### src/rtl/bufg_gt_div_sequencer_pkg.sv
// Shared types and widths for the BUFG_GT divide-ratio sequencer.
// Pulled in by the interface and the sequencer itself.
package bufg_gt_pkg;

  localparam int DIV_W = 3;
  localparam int CNT_W = 8;

  typedef enum logic [2:0] {
    INIT    = 3'd0,
    IDLE    = 3'd1,
    GATE    = 3'd2,
    LOAD    = 3'd3,
    CLEAR   = 3'd4,
    RELEASE = 3'd5,
    DONE    = 3'd6
  } state_t;

  // Timed states last N cycles, so the down-counter is loaded with N-1.
  function automatic logic [CNT_W-1:0] cnt_load(input int unsigned n);
    return CNT_W'(n - 1);
  endfunction

endpackage

### src/rtl/bufg_gt_div_sequencer_if.sv
// Request/status handshake between the clocking CSR block and the sequencer.
// The CSR side drives the request; the sequencer drives the status flags.
interface bufg_gt_div_sequencer_if;

  logic                          req_valid;
  logic [bufg_gt_pkg::DIV_W-1:0] req_div;
  logic                          req_ready;
  logic                          busy;
  logic                          done;

  modport master (output req_valid, req_div, input  req_ready, busy, done);
  modport slave  (input  req_valid, req_div, output req_ready, busy, done);

endinterface

### src/rtl/bufg_gt_div_sequencer.sv
// Glitch-free divide-ratio changer for a BUFG_GT-style buffer:
// gate CE, load DIV, pulse CLR, settle, then re-enable CE.
module bufg_gt_div_sequencer
  import bufg_gt_pkg::*;
#(
  parameter int unsigned      CE_OFF_CYCLES = 4,
  parameter int unsigned      CLR_CYCLES    = 3,
  parameter int unsigned      SETTLE_CYCLES = 4,
  parameter logic [DIV_W-1:0] RESET_DIV     = 3'd0
) (
  input  logic                     clk,
  input  logic                     CLR,
  bufg_gt_div_sequencer_if.slave   req,
  output logic                     BUF_CE,
  output logic                     BUF_CLR,
  output logic [DIV_W-1:0]         BUF_DIV
);

  state_t             state;
  logic [CNT_W-1:0]   cnt;
  logic [DIV_W-1:0]   pending;
  logic               init_seq;
  logic               ready_q;
  logic               busy_q;
  logic               done_q;

  assign req.req_ready = ready_q;
  assign req.busy      = busy_q;
  assign req.done      = done_q;

  always_ff @(posedge clk or posedge CLR) begin
    if (CLR) begin
      state    <= INIT;
      cnt      <= '0;
      pending  <= RESET_DIV;
      init_seq <= 1'b1;
      BUF_CE   <= 1'b0;
      BUF_CLR  <= 1'b1;
      BUF_DIV  <= RESET_DIV;
      ready_q  <= 1'b0;
      busy_q   <= 1'b1;
      done_q   <= 1'b0;
    end else begin
      // NOTE: non-blocking defaults first; a later assignment in the case overrides it.
      done_q <= 1'b0;
      case (state)
        INIT: begin
          state    <= CLEAR;
          cnt      <= cnt_load(CLR_CYCLES);
          init_seq <= 1'b1;
        end

        IDLE: begin
          if (req.req_valid) begin
            ready_q <= 1'b0;
            busy_q  <= 1'b1;
            if (req.req_div == BUF_DIV) begin
              state  <= DONE;
              done_q <= 1'b1;
            end else begin
              pending  <= req.req_div;
              BUF_CE   <= 1'b0;
              state    <= GATE;
              cnt      <= cnt_load(CE_OFF_CYCLES);
              init_seq <= 1'b0;
            end
          end
        end

        // DIV is updated on the LOAD entry edge so it is visible throughout LOAD.
        GATE: begin
          if (cnt == '0) begin
            state   <= LOAD;
            BUF_DIV <= pending;
          end else begin
            cnt <= cnt - 1'b1;
          end
        end

        LOAD: begin
          BUF_CLR <= 1'b1;
          state   <= CLEAR;
          cnt     <= cnt_load(CLR_CYCLES);
        end

        CLEAR: begin
          if (cnt == '0) begin
            BUF_CLR <= 1'b0;
            state   <= RELEASE;
            cnt     <= cnt_load(SETTLE_CYCLES);
          end else begin
            cnt <= cnt - 1'b1;
          end
        end

        // The power-up sequence has no requester, so it skips the done pulse.
        RELEASE: begin
          if (cnt == '0) begin
            BUF_CE <= 1'b1;
            if (init_seq) begin
              state   <= IDLE;
              ready_q <= 1'b1;
              busy_q  <= 1'b0;
            end else begin
              state  <= DONE;
              done_q <= 1'b1;
            end
          end else begin
            cnt <= cnt - 1'b1;
          end
        end

        DONE: begin
          state   <= IDLE;
          ready_q <= 1'b1;
          busy_q  <= 1'b0;
        end

        default: begin
          state    <= INIT;
          cnt      <= '0;
          pending  <= RESET_DIV;
          init_seq <= 1'b1;
          BUF_CE   <= 1'b0;
          BUF_CLR  <= 1'b1;
          BUF_DIV  <= RESET_DIV;
          ready_q  <= 1'b0;
          busy_q   <= 1'b1;
          done_q   <= 1'b0;
        end
      endcase
    end
  end

endmodule

### src/flat_wrapper.sv
// flat-port wrapper written by rule: the top's interface ports become plain ports
module bufg_gt_div_sequencer_flat import bufg_gt_pkg::*;
#(
  parameter int unsigned      CE_OFF_CYCLES = 4,
  parameter int unsigned      CLR_CYCLES    = 3,
  parameter int unsigned      SETTLE_CYCLES = 4,
  parameter logic [DIV_W-1:0] RESET_DIV     = 3'd0
)
  (clk, CLR, BUF_CE, BUF_CLR, BUF_DIV, req_req_valid, req_req_div, req_req_ready, req_busy, req_done);
  bufg_gt_div_sequencer_if req_i ();
  input  logic clk;
  input  logic CLR;
  output logic BUF_CE;
  output logic BUF_CLR;
  output logic [DIV_W-1:0] BUF_DIV;
  input wire logic [$bits(req_i.req_valid)-1:0] req_req_valid;
  input wire logic [$bits(req_i.req_div)-1:0] req_req_div;
  output wire logic [$bits(req_i.req_ready)-1:0] req_req_ready;
  output wire logic [$bits(req_i.busy)-1:0] req_busy;
  output wire logic [$bits(req_i.done)-1:0] req_done;
  assign req_i.req_valid = req_req_valid;
  assign req_i.req_div = req_req_div;
  assign req_req_ready = req_i.req_ready;
  assign req_busy = req_i.busy;
  assign req_done = req_i.done;
  bufg_gt_div_sequencer #(.CE_OFF_CYCLES(CE_OFF_CYCLES), .CLR_CYCLES(CLR_CYCLES), .SETTLE_CYCLES(SETTLE_CYCLES), .RESET_DIV(RESET_DIV)) u_core (.clk(clk), .CLR(CLR), .req(req_i), .BUF_CE(BUF_CE), .BUF_CLR(BUF_CLR), .BUF_DIV(BUF_DIV));
endmodule
### config.mk
export PLATFORM = asap7
export DESIGN_NAME = bufg_gt_div_sequencer_flat
export DESIGN_NICKNAME = d
export VERILOG_FILES = /design/src/rtl/bufg_gt_div_sequencer_pkg.sv /design/src/rtl/bufg_gt_div_sequencer_if.sv /design/src/rtl/bufg_gt_div_sequencer.sv /design/src/flat_wrapper.sv
export SDC_FILE = /design/constraint.sdc
export NUM_CORES = 1
export LEC_CHECK = 0
export ABC_AREA = 1
export BUFFER_PORTS_ARGS = -buffer_cell BUFx2_ASAP7_75t_R
export CAP_MARGIN = 20
export CORE_ASPECT_RATIO = 1.1
export CORE_UTILIZATION = 50
export CORNER = TC
export CTS_BUF_LIST = BUFx8_ASAP7_75t_R
export CTS_CLUSTER_SIZE = 12
export DETAILED_ROUTE_END_ITERATION = 10
export PLACE_DENSITY = 0.78
export SYNTH_ARGS = -nofsm -noshare
export SYNTH_HDL_FRONTEND = slang
export SYNTH_SLANG_ARGS = --single-unit
### constraint.sdc
# times in ps, capacitances in fF
create_clock -name clk -period 535 [get_ports clk]
set_input_delay 26.75 -clock clk [delete_from_list [all_inputs] [get_ports clk]]
set_output_delay 26.75 -clock clk [all_outputs]
set_load 2 [all_outputs]
==> metrics.md, run 1 <==
| Metric | Value |
|---|---|
| Outcome | finished clean |
| Worst VDD drop | between 2000 and 3000 uV |
| FP Rows | 27 |
| Final nets | roughly 240 |
| Port bufs | 13 |
| Gate power share | 0.645 |
| Power share of the clock group | 0.101 |
| Seq cells post-synth | 23 |
| Cell Count, Final, Fillers Out | between 200 and 300 |
| Cell Pwr Density | ~12000 nW/um2 |
| Post-DP HPWL | 319 um |
| Worst-Margin Slew | between 150 and 200 ps |
| CP Capture Type | flop |
| Post-CTS Setup Repair Bufs | 0 |
| Initial Utilization | 0.521 |
| Switching pwr | between 150 and 200 uW |
| Slew Viols, Final | 0 |
| Vias in the first global route | around 1600 |
| Period Utilization, post-route | 0.641 |
| CP Data Arrival Time | about 370 ps |
| PnR worst setup slack | just under 200 ps |
| Placed Cells incl. Taps | ~280 |
| Hold Buf Count CTS | 0 |
| Final core occ | 0.593 |
| Syn avg cell area | roughly 0.13 um2 |
| GRT Total Usage | 0.0644 |
| Hold Vio Cnt, Final | 0 |
| Setup violations, final | 0 |
| CP max FO | 15 |
| Crit path time final | 343 ps |
| Vias post-DR | ~1600 |
| DRC Markers | 0 |
| Global-route wire length before repair | 678 um |
| Diode count | 0 |
| Seq pwr share | 0.254 |
| Cell count after synthesis | between 150 and 200 |
| CTS Root Cell | BUFx8 |
| Clock Skew | about 2.0 ps |
| WS Path Type | reg -> reg |
| Data required, critical path | about 560 ps |
| Critical Path Start Type | flop |
| Largest net degree at the start of global routing | 24 |
| Max-capacitance violation count | 0 |
| Worst skew pair latency | about 46 ps |
| Chip Height | 9.54 um |
| GRT overflow | 0 |
| Sequential fraction of the synthesis area | 0.338 |
| RePlAce Congestion | 0.523 |
| Worst slew margin | 0.447 |
| Die width | slightly below 9 um |
| Peak Freq | ~2900 MHz |
| Share of cells above drive strength 1 | 0.234 |
| Cts bufs inserted | 3 |
| Clock Sinks | 23 |
| Die Footprint | 84.4 um2 |
| Final TNS setup | 0 ps |
| RSZ-0062 raised after global routing | false |
| Area grow syn2layout | 14.0% |
| # H-tree levels | 1 |
| Vias per cell | 5.64 |
| Netlist cell types | 26 |
| Fill cell count | between 200 and 300 |
| Switching part of the total | 0.519 |
| Post-Route WL | ~390 um |
| Max clock buf depth | 2 |
| Post-CTS sizing | 0 |
| P_leak | 0.0197 uW |
| Pre-CTS WS | 187 ps |
| Total number of yosys warnings | 1 |
| IO Pins | 14 |
| Int Power | ~170 uW |
| Syn Std Cell Area | roughly 26 um2 |
| Clk pin slew, worst setup/hold paths | 17 ps |
| Core footprint | roughly 50 um2 |
| DRT iter0 DRCs | 16 |
| Drt first pass iters | 2 |
| DRT antenna net count | 0 |
| Hold Crit Class | in -> reg |
| CTS tree | done |
| Routed length per instance | roughly 1.4 um |
[synth_stat cells, drive strengths merged]
master	instances	area share
AND2	8	0.027
AND3	4	0.014
AO21	8	0.027
AOI21	12	0.054
AOI211	1	0.0068
BUF	3	0.020
DFFASRHQN	23	0.34
INV	34	0.065
NAND2	31	0.13
NAND3	1	0.0062
NOR2	20	0.081
NOR3	4	0.025
OA21	2	0.0079
OAI21	33	0.15
OAI22	1	0.0056
OR2	1	0.0034
OR3	1	0.0034
TIEHI	1	0.0017
XOR2	6	0.037
[layout by cell type (no fill, tap or decap), types with 6 or more instances in the layout]
cell         count
AND2x2           8
AO21x1           8
AOI21x1         12
BUFx2           13
DFFASRHQNx1     23
INVx1           31
NAND2x1         21
NAND2x2         10
NOR2x1          14
NOR2x2           6
OAI21x1         33
TIEHIx1         23
XOR2x2           6
[metrics by stage]
| step | hold WS, ps | total power (uW) | instance area (um2) |
|---|---|---|---|
| floorplan | 34.6 | 305 | 26.8 |
| global placement | 57.0 | 323 | 28.9 |
| detailed placement | 57.6 | 325 | 28.9 |
| CTS | 6.87 | 360 | 29.4 |
| global route | 7.06 | 374 | 29.4 |
| finish | 6.61 | 359 | 29.4 |
[kinds of logic (layout without fill, tap and decap cells)]
logic type,Yosys count,after routing,synth area share
buf+inv,37,52,0.0853
other cells,1,23,0.00169
compound gates,57,57,0.251
xor+xnor,6,6,0.0373
flops,23,23,0.338
simple gates,70,70,0.287
[metal layers]
| layer | GRT usage | wire, um |
|---|---|---|
| M2 | 0.140 | 157 |
| M3 | 0.134 | 196 |
| M4 | 0.0163 | 28 |
| M5 | 0.0219 | 9 |
| M6 | 0 | 0 |
| M7 | 0 | 0 |
[final timing paths]
| path | startpoint | end | slack, ps | depth (start not counted) |
|---|---|---|---|---|
| max | u_core.state[1]$_DFFE_PP0P_ | u_core.cnt[4]$_DFFE_PP0P_ | 192 | 7 |
| min reg2reg | u_core.BUF_CE$_DFFE_PP0P_ | u_core.BUF_CE$_DFFE_PP0P_ | 58 | 1 |
| min in group asynchronous | CLR | u_core.cnt[6]$_DFFE_PP0P_ | 8 | 3 |
| min | req_req_valid | u_core.req.done$_DFF_PP0_ | 7 | 2 |
| max in group asynchronous | CLR | u_core.req.busy$_DFFE_PP1P_ | 481 | 3 |
| max reg2reg | u_core.state[1]$_DFFE_PP0P_ | u_core.cnt[4]$_DFFE_PP0P_ | 192 | 7 |
[state kept, by name (all words and copies together), names as in the netlist]
register	flops
u_core.init_seq	1
u_core.cnt	8
u_core.BUF_CE	1
u_core.BUF_DIV	3
u_core.pending	3
u_core.BUF_CLR	1
u_core.req.busy	1
u_core.req.req_ready	1
u_core.state	3
u_core.req.done	1
[critical path, cell delays in order, from the launching register on]
cell and delay, ps:
DFFASRHQNx1 98, NAND2x2 37, NOR2x2 24, NAND2x2 21
OAI21x1 63, INVx3 33, NAND2x2 25, OAI21x1 19
[power by group through the flow]
stage / clock [uW] / combinational, uW / sequential (uW)
after global placement: 0 / 231 / 91.8
after floorplan: 0 / 220 / 84.6
after global routing: 37.5 / 244 / 92.4
final: 36.1 / 231 / 91.0
after detailed placement: 0 / 233 / 92.2
after CTS: 36.2 / 233 / 91.1
[layout make-up]
type / count / area (um2) / area share
Clock buffer: 3 / 0.525 / 0.0178
Clock inverter: 1 / 0.0437 / 0.00149
Tap cell: 54 / 1.57 / 0.0535
Tie cell: 23 / 1.01 / 0.0342
Timing Repair Buffer: 14 / 1.04 / 0.0352
Sequential cell: 23 / 8.72 / 0.296
Multi-Input combinational cell: 133 / 14.9 / 0.505
Inverter: 34 / 1.68 / 0.0570
(Power assumes the default switching activity.)
==> inputs of run 2 (changes only) <==
- clock period: 535 -> 325 ps (I/O delays scaled with it)
==> run 2 against run 1 <==
Power is 67% higher. Non-clock buffer count rose by 5. Sequential power up 52%. Critical path depth is 1 higher. Sequential cell count unchanged. First-iteration DRC count is 50% higher. Die area did not move. Final area rose by 1.4%. Register-to-register slack worse by 150 ps. Count of clock-buffer cells in the layout did not move. Clock skew grew 0.066 ps. Routed wire length rose by 3.8%. Critical path type unchanged. Largest power group unchanged. Highest routed layer unchanged.
==> metrics.md, run 2 (synthesized netlist as in run 1, its figures left out) <==
| Metric | Value |
|---|---|
| Final nets | 243 (+2.1%) |
| Diode count | 0 (unchanged) |
| Outcome | finished clean |
| Max-capacitance violation count | 0 (unchanged) |
| WS Path Type | reg -> reg |
| P_leak | 0.0203 uW (+3.1%) |
| Commonest cells after routing, fill and taps aside | 33 x OAI21x1, 31 x INVx1, 23 x DFFASRHQNx1, 23 x TIEHIx1, 21 x NAND2x1 |
| Post-DP HPWL | 338 um (+5.9%) |
| Data required, critical path | 353 ps (-210 ps) |
| Largest net degree at the start of global routing | 17 (-29%) |
| Pre-CTS WS | 35.4 ps (-152 ps) |
| Final TNS setup | 0 ps (unchanged) |
| DP Area | 29.2 um2 (+1.2%) |
| Clock Sinks | 23 (unchanged) |
| Initial Utilization | 0.521 (unchanged) |
| CP max FO | 8 (-7) |
| Worst-Margin Slew | 152 ps (-25.5 ps) |
| PnR worst setup slack | 37.7 ps (-154 ps) |
| Worst skew pair latency | 45 ps (about the same) |
| RePlAce Congestion | 0.515 (-1.4%) |
| Worst slew margin | 0.526 (+0.0797) |
| Post-Route WL | 407 um (+3.8%) |
| Multi-input logic area | 14.9 um2 (unchanged) |
| Clk pin slew, worst setup/hold paths | 17 ps (about the same) |
| FP Rows | 27 (unchanged) |
| # H-tree levels | 1 (unchanged) |
| Sequential cell area | 8.72 um2 (unchanged) |
| Vias per cell | 5.87 (+4.1%) |
| Global-route wire length before repair | 714 um (+5.3%) |
| Post-CTS Setup Repair Bufs | 0 (unchanged) |
| Slew Viols, Final | 0 (unchanged) |
| Chip Height | 9.54 um (unchanged) |
| Critical Path Start Type | flop |
| Core footprint | 49.6 um2 (unchanged) |
| Top reg by flops | u_core.cnt |
| DRT antenna net count | 0 (unchanged) |
| GRT overflow | 0 (unchanged) |
| Die Footprint | 84.4 um2 (unchanged) |
| Setup violations, final | 0 (unchanged) |
| CTS tree | done |
| Vias in the first global route | 1624 (+4.8%) |
| Commonest non-fill, non-tap cell in the layout | OAI21x1 |
| IO Pins | 14 (unchanged) |
| Design Area, Final | 29.9 um2 (+1.4%) |
| Cell Pwr Density | 20100 nW/um2 (+65%) |
| Hold Vio Cnt, Final | 0 (unchanged) |
| Share of cells above drive strength 1 | 0.250 (+0.0162) |
| CP Data Arrival Time | 315 ps (-55 ps) |
| Post-CTS sizing | 0 (unchanged) |
| RSZ-0062 raised after global routing | false |
| Drt first pass iters | 2 (unchanged) |
| Clock Skew | 2.09 ps (+0.0664 ps) |
| Hold Crit Class | in -> async |
| Worst VDD drop | 4010 uV (+53%) |
| CTS Root Cell | BUFx8 |
| GRT Total Usage | 0.0659 (+0.00147) |
| Area grow syn2layout | 15.6% |
| Port bufs | 13 (unchanged) |
| CP Capture Type | flop |
| Peak Freq | 3480 MHz (+19%) |
| Period Utilization, post-route | 0.884 (+0.243) |
| DRT iter0 DRCs | 24 (+8) |
| Crit path time final | 287 ps (-55.6 ps) |
| Max clock buf depth | 2 (unchanged) |
| Hold slack | 3.09 ps (-3.52 ps) |
| Vias post-DR | 1701 (+5.9%) |
| Routed length per instance | 1.40 um (+2.0%) |
| Cts bufs inserted | 3 (unchanged) |
| Fill cell count | 270 (unchanged) |
| Die width | 8.85 um (unchanged) |
| Max reg flops | 8 (unchanged) |
| DRC Markers | 0 (unchanged) |
run 2: changes by cell type in the layout (fill, tap and decap cells not counted):
cell / delta
BUFx2: +1
BUFx3: +4
run 2: critical path, stage by stage (launching register included):
cell         delay [ps]
DFFASRHQNx1          71
BUFx3                36
INVx5                15
NAND2x2              16
NOR2x2               23
NOR2x2               19
OAI21x1              47
NOR3x1               26
NOR2x1               13
run 2: cell type report:
| class | instances | share of cell area |
|---|---|---|
| flip-flops and latches | 23 | 0.292 |
| clock inverters | 1 | 0.00146 |
| clock buffers | 3 | 0.0176 |
| multi-input cells | 133 | 0.498 |
| tie cells | 23 | 0.0337 |
| well taps | 54 | 0.0527 |
| inverters | 34 | 0.0562 |
| repair buffers | 19 | 0.0488 |
run 2: through the flow:
stage	total power, uW	util	instances
2_1_floorplan	502	-	216
3_3_place_gp	540	0.589	285
3_5_place_dp	543	0.589	285
4_1_cts	602	0.602	290
5_1_grt	622	0.602	290
6_report	599	0.602	290
run 2: path summary, 6_finish.rpt:
check / cells after the start / slack, ps / from / endpoint
min in group clk: 3 / 14 / req_req_valid / u_core.req.done$_DFF_PP0_
hold / removal: 2 / 3 / CLR / u_core.cnt[6]$_DFFE_PP0P_
setup reg to reg: 8 / 38 / u_core.state[1]$_DFFE_PP0P_ / u_core.cnt[1]$_DFFE_PP0P_
hold reg to reg: 1 / 60 / u_core.BUF_CE$_DFFE_PP0P_ / u_core.BUF_CE$_DFFE_PP0P_
max in group asynchronous: 3 / 238 / CLR / u_core.cnt[0]$_DFFE_PP0P_
setup / recovery: 8 / 38 / u_core.state[1]$_DFFE_PP0P_ / u_core.cnt[1]$_DFFE_PP0P_
run 2: power breakdown:
part / switching, uW / leakage [uW] / internal [uW] / total [uW]
sequential: 24.4 / 0.00369 / 114 / 138
combinational: 258 / 0.0158 / 144 / 402
clock: 26.4 / 0.000742 / 32.1 / 58.6
run 2: routing by layer:
| metal | vias up | GRT usage | routed length, um |
|---|---|---|---|
| M2 | 950 | 0.142 | 155 |
| M5 | 0 | 0.0172 | 9 |
| M6 | 0 | 0 | 0 |
| M4 | 9 | 0.0153 | 26 |
| M1 | 673 | - | - |
| M7 | - | 0 | 0 |
| M3 | 69 | 0.143 | 216 |
run 2: repair_timing:
item / in CTS / in global routing
hold endpoints to repair: 1 / 0
endpoints found under the setup margin: 0 / 0
hold buffers: 1 / 0
==> inputs of run 3 (changes only) <==
- CORE_UTILIZATION: 50 -> 62
- PLACE_DENSITY: 0.78 -> 0.91
==> run 3 against run 2 <==
Final cell count down 1.7%. Critical path depth decreased by 1. Register-to-register slack worse by 4 ps. Power rose by 0.93%. Routed wire length increased by 2.7%. Non-clock buffer count grew 1. Maximum frequency down 1.5%. Clock power up 7.0%. Critical endpoint is now u_core.init_seq$_DFFE_PP1P_. Largest power group unchanged.
==> metrics.md, run 3 (synthesized netlist as in run 1, its figures left out) <==
| Metric | Value |
|---|---|
| Outcome | finished clean |
| Chip Height | 8.77 um (-8.1%) |
| Slowest cell on crit path | DFFASRHQNx1 |
| CP Capture Type | flop |
| Period Utilization, post-route | 0.898 (+0.0138) |
| Hold Vio Cnt, Final | 0 (unchanged) |
| DRT antenna net count | 0 (unchanged) |
| Hold Crit Class | in -> async |
| Max clock buf depth | 2 (unchanged) |
| Vias post-DR | 1693 (-0.47%) |
| # H-tree levels | 1 (unchanged) |
| IO Pins | 14 (unchanged) |
| WP depth | 7 (-1) |
| Clock Sinks | 23 (unchanged) |
| Slew Viols, Final | 0 (unchanged) |
| Cell Pwr Density | 20300 nW/um2 (+1.1%) |
| WS Path Type | reg -> reg |
| Setup violations, final | 0 (unchanged) |
| Share of cells above drive strength 1 | 0.257 (+0.00738) |
| Top delay family on crit path | flip-flops |
| Global-route wire length before repair | 727 um (+1.8%) |
| Final TNS setup | 0 ps (unchanged) |
| Diode count | 0 (unchanged) |
| Final core occ | 0.754 (+0.152) |
| Commonest non-fill, non-tap cell in the layout | OAI21x1 |
| Worst-Margin Slew | 125 ps (-26.9 ps) |
| M4 wire length | 33 um (+27%) |
| Data required, critical path | 355 ps (+2 ps) |
| Crit path time final | 292 ps (+4.47 ps) |
| Critical Path Start Type | flop |
| Peak Freq | 3430 MHz (-1.5%) |
| Max-capacitance violation count | 0 (unchanged) |
| Clock Skew | 2.56 ps (+0.473 ps) |
| DRT iter0 DRCs | 11 (-54%) |
| RSZ-0062 raised after global routing | false |
| Area grow syn2layout | 15.4% |
| Drt first pass iters | 2 (unchanged) |
| Worst skew pair latency | 47 ps (about the same) |
| CTS tree | done |
| Die width | 8.15 um (-7.9%) |
| Design Area, Final | 29.8 um2 (-0.20%) |
| Die Footprint | 71.5 um2 (-15%) |
| CTS Root Cell | BUFx8 |
| CP max FO | 10 (+2) |
| Commonest cells after routing, fill and taps aside | 33 x OAI21x1, 30 x INVx1, 23 x DFFASRHQNx1, 23 x TIEHIx1, 21 x NAND2x1 |
| GRT Total Usage | 0.0800 (+0.0141) |
| Vias in the first global route | 1671 (+2.9%) |
| Overall power | 604 uW (+0.93%) |
| M2 WL | 137 um (-12%) |
| DP Area | 29.0 um2 (-0.60%) |
| Crit path buffers/inverters | 1 (-1) |
| CP Data Arrival Time | 322 ps (+7 ps) |
| DRC Markers | 0 (unchanged) |
| Core footprint | 39.5 um2 (-20%) |
| Top reg by flops | u_core.cnt |
| Max stage delay on crit path | 84 ps (+13 ps) |
| Post-DP HPWL | 340 um (+0.41%) |
| Vias per cell | 5.94 (+1.3%) |
| Port bufs | 13 (unchanged) |
| Final nets | 244 (+0.41%) |
| M3 WL | 236 um (+9.3%) |
| Worst slew margin | 0.610 (+0.0841) |
| Routed length per instance | 1.47 um (+4.5%) |
| Largest net degree at the start of global routing | 15 (-2) |
| Crit-path cells | NAND2x2 -> NOR2x2 -> NAND2x2 -> OAI21x1 -> BUFx3 -> OA21x2 -> NOR2x2 |
| Initial Utilization | 0.653 (+0.132) |
| Max reg flops | 8 (unchanged) |
| GRT overflow | 0 (unchanged) |
| Post-Route WL | 418 um (+2.7%) |
| Clk pin slew, worst setup/hold paths | 18 ps (+2 ps) |
| Cts bufs inserted | 3 (unchanged) |
| Worst VDD drop | 4660 uV (+16%) |
| RePlAce Congestion | 0.533 (+3.3%) |
| FP Rows | 24 (-11%) |
| Reg2Reg Depth | 7 (-1) |
| P_leak | 0.0204 uW (+0.71%) |
==> run 3: changes by cell type in the layout (fill, tap and decap cells not counted), sizes merged <==
cell / previous run / this run
BUF: 22 / 23
==> run 3: metrics by stage <==
stage	std cells	setup slack (ps)	hold WS [ps]
3_3_place_gp	279	38.1	46.6
4_1_cts	285	33.4	11.6
5_1_grt	285	24.7	12.9
3_5_place_dp	279	36.6	46.3
6_report	285	33.2	12.0
2_1_floorplan	216	50.2	24.1
==> run 3: cell type report <==
cell class	count	area [um2]
multi-input combinational	133	14.9
fill	194	9.74
sequential	23	8.72
inverter	34	1.68
timing repair buffer	20	1.53
tap	48	1.40
tie	23	1.01
clock buffer	3	0.525
clock inverter	1	0.0875
==> run 3: repair_timing <==
item | 4_1_cts | 5_1_grt
endpoints found under the hold margin | 10 | 0
hold buffers | 2 | 0
setup buffers | 0 | 0
endpoints found under the setup margin | 0 | 0
gates resized for setup | 0 | 0
==> run 3: final timing paths <==
| check | end | slack [ps] | from |
|---|---|---|---|
| setup reg to reg | u_core.init_seq$_DFFE_PP1P_ | 33 | u_core.state[2]$_DFFE_PP0P_ |
| min in group clk | u_core.req.done$_DFF_PP0_ | 13 | req_req_valid |
| hold reg to reg | u_core.BUF_CE$_DFFE_PP0P_ | 61 | u_core.BUF_CE$_DFFE_PP0P_ |
| setup / recovery | u_core.init_seq$_DFFE_PP1P_ | 33 | u_core.state[2]$_DFFE_PP0P_ |
| max in group asynchronous | u_core.req.req_ready$_DFFE_PP0P_ | 235 | CLR |
| hold / removal | u_core.cnt[7]$_DFFE_PP0P_ | 12 | CLR |
==> run 3: routing by layer <==
layer  global-route usage  share of wire  up-vias
M6                      0              0        0
M4                 0.0174          0.079       14
M3                  0.184           0.56       95
M1                      -              -      675
M7                      0              0        -
M2                  0.160           0.33      909
M5                 0.0229          0.026        0
==> run 3: worst register-to-register path, stage delays in order, from the launching register on <==
cell	delay (ps)
DFFASRHQNx1	84
NAND2x2	28
NOR2x2	22
NAND2x2	20
OAI21x1	33
BUFx3	46
OA21x2	33
NOR2x2	10
==> run 3: report_power, final <==
group | switching [uW] | internal, uW | total (uW)
Sequential | 26.5 | 114 | 140
Clock | 29.6 | 33.1 | 62.7
Combinational | 257 | 144 | 401
Total | 313 | 291 | 604
